File: config.mk
export PLATFORM = ihp-sg13g2
export DESIGN_NAME = pulse_tx
export DESIGN_NICKNAME = d
export VERILOG_FILES = /design/src/rtl/pulse_tx.sv
export SDC_FILE = /design/constraint.sdc
export NUM_CORES = 1
export LEC_CHECK = 0
export BUFFER_PORTS_ARGS = -buffer_cell sg13g2_buf_2
export CORE_MARGIN = 22
export CORE_UTILIZATION = 48
export DETAILED_ROUTE_END_ITERATION = 7
export PLACE_DENSITY_LB_ADDON = 0.25
export REMOVE_ABC_BUFFERS = 1
export SYNTH_ARGS = -nofsm -noshare
export SYNTH_HDL_FRONTEND = slang
export SYNTH_SLANG_ARGS = --single-unit
File: constraint.sdc
create_clock -name clk -period 1.3 [get_ports clk]
set_input_delay 0.065 -clock clk [delete_from_list [all_inputs] [get_ports clk]]
set_output_delay 0.065 -clock clk [all_outputs]
set_load 0.02 [all_outputs]
File: src/rtl/pulse_tx.sv
`default_nettype none
// +--------------------------------------------------------------------------+
// | pulse_tx : pulse-width symbol transmitter ('1' long high, '0' short high, |
// |            each followed by a low gap). Optional abort: PULSE_TX_ABORT_EN |
// | Revision : 1.0                                                           |
// +--------------------------------------------------------------------------+
module pulse_tx #(
   parameter int NBITS     = 4,
   parameter int LONG_LEN  = 10,
   parameter int SHORT_LEN = 3,
   parameter int GAP_LEN   = 2
) (
   input  logic             clk,
   input  logic             rst_n,
   input  logic             start,
   input  logic [NBITS-1:0] data,
`ifdef PULSE_TX_ABORT_EN
   input  logic             abort,
`endif
   output logic             A,
   output logic             busy,
   output logic             done
);

   localparam int SW = (NBITS > 1) ? $clog2(NBITS) : 1;

   localparam logic [7:0]    c_long_m1  = 8'(LONG_LEN - 1);
   localparam logic [7:0]    c_short_m1 = 8'(SHORT_LEN - 1);
   localparam logic [7:0]    c_gap_m1   = 8'(GAP_LEN - 1);
   localparam logic [SW-1:0] c_left_init = SW'(NBITS - 1);
   localparam logic [SW-1:0] c_left_one  = SW'(1);

   generate
      if (NBITS < 1 || NBITS > 255 ||
          LONG_LEN < 9 || LONG_LEN > 255 ||
          SHORT_LEN < 1 || SHORT_LEN >= LONG_LEN ||
          GAP_LEN < 1 || GAP_LEN > 255) begin : g_param_check
         $error("pulse_tx: illegal parameter set");
      end
   endgenerate

   typedef enum logic [1:0] {
      IDLE = 2'd0,
      HIGH = 2'd1,
      GAP  = 2'd2
   } state_t;

   state_t           r_state, w_state_nxt;
   logic [7:0]       r_cnt, w_cnt_nxt;
   logic [NBITS-1:0] r_shift, w_shift_nxt, w_shifted;
   logic [SW-1:0]    r_left, w_left_nxt;
   logic             r_a, w_a_nxt;
   logic             r_busy, w_busy_nxt;
   logic             r_done, w_done_nxt;
   logic             w_abort;

`ifdef PULSE_TX_ABORT_EN
   assign w_abort = abort;
`else
   assign w_abort = 1'b0;
`endif

   function automatic logic [7:0] sym_len_m1(input logic sym);
      return sym ? c_long_m1 : c_short_m1;
   endfunction

   assign w_shifted = r_shift << 1;

   always_comb begin
      w_state_nxt = r_state;
      w_cnt_nxt   = r_cnt;
      w_shift_nxt = r_shift;
      w_left_nxt  = r_left;
      w_done_nxt  = 1'b0;

      case (r_state)
         IDLE: begin
            if (start) begin
               w_state_nxt = HIGH;
               w_shift_nxt = data;
               w_left_nxt  = c_left_init;
               w_cnt_nxt   = sym_len_m1(data[NBITS-1]);
            end
         end
         HIGH: begin
            if (r_cnt == 8'd0) begin
               w_state_nxt = GAP;
               w_cnt_nxt   = c_gap_m1;
            end else begin
               w_cnt_nxt = r_cnt - 8'd1;
            end
         end
         GAP: begin
            if (r_cnt == 8'd0) begin
               if (r_left == '0) begin
                  w_state_nxt = IDLE;
                  w_done_nxt  = 1'b1;
               end else begin
                  // Next symbol is the MSB after the shift.
                  w_state_nxt = HIGH;
                  w_shift_nxt = w_shifted;
                  w_left_nxt  = r_left - c_left_one;
                  w_cnt_nxt   = sym_len_m1(w_shifted[NBITS-1]);
               end
            end else begin
               w_cnt_nxt = r_cnt - 8'd1;
            end
         end
         default: begin
            w_state_nxt = IDLE;
            w_cnt_nxt   = 8'd0;
         end
      endcase

      // Abort wins over everything, including a start in IDLE.
      if (w_abort) begin
         w_state_nxt = IDLE;
         w_cnt_nxt   = 8'd0;
         w_done_nxt  = 1'b0;
      end

      w_a_nxt    = (w_state_nxt == HIGH);
      w_busy_nxt = (w_state_nxt != IDLE);
   end

   always_ff @(posedge clk) begin
      if (!rst_n) begin
         r_state <= IDLE;
         r_cnt   <= 8'd0;
         r_shift <= '0;
         r_left  <= '0;
         r_a     <= 1'b0;
         r_busy  <= 1'b0;
         r_done  <= 1'b0;
      end else begin
         r_state <= w_state_nxt;
         r_cnt   <= w_cnt_nxt;
         r_shift <= w_shift_nxt;
         r_left  <= w_left_nxt;
         r_a     <= w_a_nxt;
         r_busy  <= w_busy_nxt;
         r_done  <= w_done_nxt;
      end
   end

   assign A    = r_a;
   assign busy = r_busy;
   assign done = r_done;

endmodule
`default_nettype wire

File: ihp-sg13g2_excerpts/config.mk
# Excerpt of ihp-sg13g2/config.mk
# The design's config.mk overrides what is set with ?=.
export DONT_USE_CELLS += \
sg13g2_lgcp_1 \
sg13g2_sighold \
sg13g2_slgcp_1 \
sg13g2_dfrbp_2
export IO_PLACER_V ?= Metal2
export IO_PLACER_H ?= Metal3
export CORE_MARGIN ?= 17.5
export PLACE_DENSITY ?= 0.65
export MIN_ROUTING_LAYER    ?= Metal2
export MAX_ROUTING_LAYER    ?= Metal5
File: ihp-sg13g2_excerpts/tech.lef
# Excerpt of ihp-sg13g2/lef/sg13g2_tech.lef
LAYER Metal2
  TYPE ROUTING ;
  DIRECTION VERTICAL ;
  PITCH 0.48 ;
  WIDTH 0.20 ;
END Metal2
LAYER Metal3
  TYPE ROUTING ;
  DIRECTION HORIZONTAL ;
  PITCH 0.42 ;
  WIDTH 0.20 ;
END Metal3
LAYER Metal4
  TYPE ROUTING ;
  DIRECTION VERTICAL ;
  PITCH 0.48 ;
  WIDTH 0.20 ;
END Metal4
LAYER Metal5
  TYPE ROUTING ;
  DIRECTION HORIZONTAL ;
  PITCH 0.42 ;
  WIDTH 0.20 ;
END Metal5
# Excerpt of ihp-sg13g2/lef/sg13g2_stdcell.lef
SITE CoreSite
  CLASS CORE ;
  SIZE 0.48 BY 3.78 ;
END CoreSite
File: ihp-sg13g2_excerpts/setRC.tcl
# Excerpt of ihp-sg13g2/setRC.tcl
# Resistance in kohm and capacitance in pF, per um of wire. Final timing uses extracted values instead.
set_layer_rc -layer Metal2 -resistance 2.53519E-03 -capacitance 1.69121E-04
set_layer_rc -layer Metal3 -resistance 1.54329E-03 -capacitance 1.82832E-04
set_layer_rc -layer Metal4 -resistance 6.31424E-04 -capacitance 1.66454E-04
set_layer_rc -layer Metal5 -resistance 6.84051E-04 -capacitance 8.57431E-05
set_wire_rc -signal -resistance 2.07259E-03 -capacitance 1.73072E-04
set_wire_rc -clock -resistance 2.48603E-03 -capacitance 1.44812E-04
File: ihp-sg13g2_excerpts/cells.lib
/* Parts of the Liberty data used for synthesis and timing (excerpt, values as in the source).
   Cells: for some kinds of gate, the type with the most total area after synthesis. Some cells of
   the worst setup path after synthesis are included. Some of that path's arcs have their delay
   table, with only the index points near the path's slews and loads. Where several tables fit an
   arc's edges, the slowest sets its delay; tables that set no delay on this path are left out.
   Further tables are examples, with their first few index points only. Other cells, attributes and
   tables are omitted. */
/* ihp-sg13g2/lib/sg13g2_stdcell_typ_1p20V_25C.lib */
library (sg13g2_stdcell_typ_1p20V_25C) {
  delay_model : table_lookup;
  capacitive_load_unit (1,pf);
  leakage_power_unit : "1pW";
  time_unit : "1ns";
  voltage_unit : "1V";
  nom_temperature : 25;
  nom_voltage : 1.2;
  operating_conditions (sg13g2_stdcell_typ_1p20V_25C) {
    process : 1;
    temperature : 25;
    voltage : 1.2;
  }
  lu_table_template (TIMING_DELAY_7x7ds1) {
    variable_1 : input_net_transition;
    variable_2 : total_output_net_capacitance;
  }
  power_lut_template (passive_POWER_7x1ds1) {
    variable_1 : input_transition_time;
  }
  cell (sg13g2_a21oi_1) {
    area : 9.072;
    cell_leakage_power : 114.477;
    pin (Y) {
      direction : "output";
      function : "!((A1*A2)+B1)";
      max_capacitance : 0.3;
    }
    pin (A1) {
      direction : "input";
      capacitance : 0.00301392;
    }
    pin (A2) {
      direction : "input";
      capacitance : 0.00304949;
    }
    pin (B1) {
      direction : "input";
      capacitance : 0.00287829;
    }
  }
  cell (sg13g2_dfrbpq_1) {
    area : 48.9888;
    cell_leakage_power : 510.516;
    pin (Q) {
      direction : "output";
      function : "IQ";
      max_capacitance : 0.3;
      timing () {
        related_pin : "CLK";
        timing_sense : non_unate;
        timing_type : rising_edge;
        cell_fall (TIMING_DELAY_7x7ds1) {
          index_1 ("0.0186, 0.0966");
          index_2 ("0.001, 0.0234");
          values ( \
            "0.154285, 0.209118", \
            "0.191894, 0.246853" \
          );
        }
      }
    }
    pin (CLK) {
      direction : "input";
      capacitance : 0.00276968;
      internal_power () {
        rise_power (passive_POWER_7x1ds1) {
          index_1 ("0.0186, 0.0966");
          values ( \
            "0.0110468, 0.0106605" \
          );
        }
      }
    }
    pin (D) {
      direction : "input";
      capacitance : 0.00141962;
    }
    pin (RESET_B) {
      direction : "input";
      capacitance : 0.00508666;
    }
    ff (IQ,IQN) {
      clear : "RESET_B'";
      clocked_on : "CLK";
      next_state : "D";
    }
  }
  cell (sg13g2_nand3_1) {
    area : 9.072;
    cell_leakage_power : 87.1848;
    pin (Y) {
      direction : "output";
      function : "!(A*B*C)";
      max_capacitance : 0.3;
      timing () {
        related_pin : "B";
        timing_sense : negative_unate;
        timing_type : combinational;
        cell_fall (TIMING_DELAY_7x7ds1) {
          index_1 ("0.174, 0.3294");
          index_2 ("0.001, 0.0234");
          values ( \
            "0.0964369, 0.254611", \
            "0.119542, 0.308527" \
          );
        }
      }
    }
    pin (A) {
      direction : "input";
      capacitance : 0.00287977;
    }
    pin (B) {
      direction : "input";
      capacitance : 0.00300949;
    }
    pin (C) {
      direction : "input";
      capacitance : 0.00297917;
    }
  }
  cell (sg13g2_nor2_1) {
    area : 7.2576;
    cell_leakage_power : 82.9235;
    pin (Y) {
      direction : "output";
      function : "!(A+B)";
      max_capacitance : 0.3;
    }
    pin (A) {
      direction : "input";
      capacitance : 0.00304068;
    }
    pin (B) {
      direction : "input";
      capacitance : 0.00291906;
    }
  }
  cell (sg13g2_nor4_2) {
    area : 21.7728;
    pin (Y) {
      direction : "output";
      function : "!(A+B+C+D)";
      max_capacitance : 0.6;
      timing () {
        related_pin : "B";
        timing_sense : negative_unate;
        timing_type : combinational;
        cell_rise (TIMING_DELAY_7x7ds1) {
          index_1 ("0.0186, 0.0966, 0.174");
          index_2 ("0.001, 0.0468");
          values ( \
            "0.106402, 0.381209", \
            "0.131772, 0.407908", \
            "0.148284, 0.429142" \
          );
        }
      }
    }
    pin (A) {
      direction : "input";
      capacitance : 0.00575888;
    }
    pin (B) {
      direction : "input";
      capacitance : 0.00571716;
    }
    pin (C) {
      direction : "input";
      capacitance : 0.00567206;
    }
    pin (D) {
      direction : "input";
      capacitance : 0.00553397;
    }
  }
  cell (sg13g2_o21ai_1) {
    area : 9.072;
    cell_leakage_power : 126.64;
    pin (Y) {
      direction : "output";
      function : "!((A1+A2)*B1)";
      max_capacitance : 0.3;
      timing () {
        related_pin : "A2";
        timing_sense : negative_unate;
        timing_type : combinational;
        cell_rise (TIMING_DELAY_7x7ds1) {
          index_1 ("0.0966, 0.174");
          index_2 ("0.001, 0.0234, 0.039");
          values ( \
            "0.0878974, 0.251992, 0.359716", \
            "0.108542, 0.286795, 0.394957" \
          );
        }
      }
      timing () {
        related_pin : "B1";
        timing_sense : negative_unate;
        timing_type : combinational;
        when : "(!A1 * A2)";
        cell_rise (TIMING_DELAY_7x7ds1) {
          index_1 ("0.0186, 0.0966");
          index_2 ("0.001, 0.0234");
          values ( \
            "0.0262113, 0.103863", \
            "0.049992, 0.147256" \
          );
        }
      }
    }
    pin (A1) {
      direction : "input";
      capacitance : 0.00337155;
    }
    pin (A2) {
      direction : "input";
      capacitance : 0.0033406;
    }
    pin (B1) {
      direction : "input";
      capacitance : 0.00320963;
    }
  }
}
### Cells and area after synthesis, for the excerpt's cell types

Cells by type
* dfrbpq_1: number 17, area 832.8 µm²
* o21ai_1: number 21, area 190.5 µm²
* nor2_1: number 17, area 123.4 µm²
* a21oi_1: number 13, area 117.9 µm²
* nand3_1: number 10, area 90.7 µm²
* nor4_2: number 2, area 43.5 µm²
* other types (19): number 50, area 462.7 µm²
* all cells: number 130, area 1861.6 µm²

### Cell delays on the worst setup path before layout

No wires, ideal clock.

* path type: flip-flop to flip-flop
* clock arrival at the launching flip-flop: 0.0000 ns

Arcs
* dfrbpq_1: timing arc CLK to Q, edge in and out rise to fall, input transition 0.0000 ns, fanout 6, load capacitance 0.0199 pF, cell delay 0.1916 ns
* nor4_2: timing arc B to Y, edge in and out fall to rise, input transition 0.0688 ns, fanout 8, load capacitance 0.0240 pF, cell delay 0.2610 ns
* nand3_1: timing arc A to Y, edge in and out rise to fall, input transition 0.2599 ns, fanout 3, load capacitance 0.0090 pF, cell delay 0.1652 ns
* o21ai_1: timing arc A2 to Y, edge in and out fall to rise, input transition 0.1350 ns, fanout 7, load capacitance 0.0237 pF, cell delay 0.2712 ns
* nand3_1: timing arc B to Y, edge in and out rise to fall, input transition 0.2688 ns, fanout 1, load capacitance 0.0031 pF, cell delay 0.1273 ns
* o21ai_1: timing arc B1 to Y, edge in and out fall to rise, input transition 0.0829 ns, fanout 1, load capacitance 0.0014 pF, cell delay 0.0475 ns

* arrival: 1.0639 ns
* required time: 1.1699 ns
* setup slack: 0.1060 ns

==> results.yml <==
run_status:
  status: "finished, final reports clean"
placement:
  dp_hpwl_um: 2580
  place_ws_ps: 120
  port_buffers: 9
  dp.cells: 162
  place_area_um2: 2110
  place_congestion: 0.487
cts:
  tritoncts: "done"
  hold_buffers: 0
  cts_max_path_buffers: 2
  clock-sinks: 17
  h-tree-depth: 2
  ctsRootBufferMaster: "buf_2"
  cts_setup_buffers: 0
  cts_made_buffers: 5
  clock_latency_ps: 190
  cts.clk_slew.worst_paths_ps: 50
layout:
  final_common_cell: "o21ai_1"
  finish.utilization: 0.581
  nets: 176
  n_fill_cell: 216
  layout.cells.most_common_list: "21 x o21ai_1, 17 x dfrbpq_1, 17 x tiehi, 17 x nor2_1, 14 x buf_2"
  diodes: 0
  syn_to_final_growth_pct: 17.0
  drive_gt1_frac: 0.106
  fin_cells: 170
  postLayoutCellArea_um2: 2180
pwr:
  cellLeakagePower_nw: 105
  p_int_mw: 1.13
  ir_drop_uv: 4720
  switchingPower_mw: 0.524
  power_frac_seq: 0.540
  p_clk_frac: 0.120
  p_per_area_nw_per_um2: 758
  p_total_mw: 1.65
  pwr-share-comb: 0.339
  p_sw_frac: 0.318
yosys:
  ys_ff_latch: 17
  ys_warn_count: 1
  synth.area.top_cells: "dfrbpq_1 45%, o21ai_1 10%, nor2_1 6.6%"
  syn_area_per_cell_um2: 14.3
  synth_top_cell_by_area: "dfrbpq_1"
  synth_ff_type: "dfrbpq_1"
  syn_area_um2: 1860
  netlist_instances: 130
  ys_types: 25
  synth-seq-area-share: 0.447
  synth_top_area_frac: 0.447
sta:
  setup_viol: 0
  drv_fanout: 0
  rsz0062_at_grt: "true"
  worst_clock_skew_ps: 4.35
  timing.fmax_mhz: 820
  fin_crit_ps: 1220
  final_hold_viol_count: 0
  final.setup.tns_ps: 0
  worst_pin_slew_ps: 226
  min_period_over_period: 0.938
  hold_ws_ps: 132
  setup_slack_ps: 80.5
  slew_headroom: 0.910
  final-max-slew-violation-count: 0
worst_setup_path:
  cp_cell_sequence: "nor4_2 -> nand3_1 -> o21ai_1 -> buf_1 -> nand3_1 -> o21ai_1"
  slowest_stage: "dfrbpq_1"
  critPathArrivalTime_ps: 1280
  cp_max_fo: 8
  r2r-end: "r_shift[1]$_SDFFE_PN0P_"
  r2r_setup_slack_ps: 80
  critPathKind: "flop to flop"
  endpoint: "r_shift[1]$_SDFFE_PN0P_"
  critPathLaunch: "r_cnt[0]$_SDFFE_PN0P_"
  critPathMaxStageDelay_ps: 250
  crit_path_end_kind: "flop"
  critPathLaunchType: "flop"
  r2r_cells: 6
  required_ps: 1360
  worstReg2RegStart: "r_cnt[0]$_SDFFE_PN0P_"
detailed_routing:
  drtIter0Drc: 91
  wire_per_inst_um: 19.5
  drt_wl_total_um: 3310
  drc_errors: 0
  vias: 992
  antenna_left: 0
  via_per_inst: 5.84
  dr.pass1.iters: 4
global_routing:
  grt_pass1_vias: 1006
  grt_usage: 0.0453
  grt_max_degree: 9
  grt_pass1_wl_um: 5510
  gr-total-overflow: 0
  grt_antenna_before_repair: 0
floorplan:
  initial_utilization: 0.497
  nWellTaps: 0
  die_w_um: 106
  die_h_um: 106
  num_rows: 16
  die_area_um2: 11300
  core_um2: 3740
  ioPinCount: 10
worst_hold_path:
  holdCritPathClass: "primary input to flop"
  holdPathStages: 4
job:
  max-cap-violations: 0
repair_timing:
action	4_1_cts	5_1_grt
hold endpoints to repair	0	0
resized for setup	0	1
setup endpoints to repair	0	2
registers in the layout, summed over array words and instances, names as in the netlist:
| register | flops |
|---|---|
| r_state | 1 |
| r_left | 2 |
| A | 1 |
| busy | 1 |
| r_cnt | 8 |
| done | 1 |
| r_shift | 3 |
kinds of logic after synthesis:
| kind of cell | after synthesis | share of synthesized area |
|---|---|---|
| and+or+nand+nor | 65 | 0.321 |
| AOI/OAI and AO/OA | 36 | 0.179 |
| DFF | 17 | 0.447 |
| buffers and inverters | 9 | 0.0312 |
| xor gates and xnor gates | 1 | 0.00780 |
| muxes | 1 | 0.00975 |
| other | 1 | 0.00390 |
worst max-delay path: cells and delay by family, from the launching register on:
family	cells	cell delay, ps
buffers and inverters	1	170
AOI/OAI and AO/OA	2	160
and+or+nand+nor	3	500
DFF	1	250
worst min path at each step:
stage	end	start	slack, ps
2_1_floorplan	A$_SDFF_PN0_	rst_n	150
3_3_place_gp	done$_SDFF_PN0_	r_left[1]$_SDFFE_PN0P_	270
3_5_place_dp	done$_SDFF_PN0_	r_left[1]$_SDFFE_PN0P_	270
4_1_cts	r_left[1]$_SDFFE_PN0P_	start	120
5_1_grt	r_shift[0]$_SDFFE_PN0P_	data[0]	120
6_report	r_shift[0]$_SDFFE_PN0P_	data[0]	130
cell type report:
cell class / instances / area [um2] / share of cell area
multi-input cells: 103 / 971 / 0.446
flip-flops and latches: 17 / 833 / 0.383
repair buffers: 20 / 161 / 0.0742
tie cells: 17 / 123 / 0.0567
clock buffers: 5 / 45.4 / 0.0208
inverters: 5 / 27.2 / 0.0125
clock inverters: 3 / 16.3 / 0.00750
per-layer routing:
metal | wire length, um | track usage | vias to the layer above
Metal5 | 0 | 0 | -
Metal4 | 115 | 0 | 0
Metal3 | 1510 | 0.0770 | 22
Metal2 | 1680 | 0.108 | 435
Metal1 | - | - | 535
Yosys cell counts (2+ instances only):
library cell   n
a21oi_1       13
nor4_2         2
or4_1          2
o21ai_1       21
nor3_1         7
nor2_1        17
dfrbpq_1      17
nand4_1        3
nand2_1       11
nand3_1       10
a21o_1         2
inv_1          5
and2_1         2
nand2b_1       2
buf_1          3
nor2b_1        4
power groups by stage:
| stage | logic, mW | clock network [mW] | registers [mW] |
|---|---|---|---|
| after floorplan | 0.375 | 0 | 0.906 |
| after global placement | 0.538 | 0 | 0.899 |
| final | 0.560 | 0.199 | 0.892 |
| after CTS | 0.545 | 0.208 | 0.890 |
| after global routing | 0.619 | 0.231 | 0.898 |
| after detailed placement | 0.542 | 0 | 0.901 |
No activity file was read; power rests on OpenSTA's default activity.
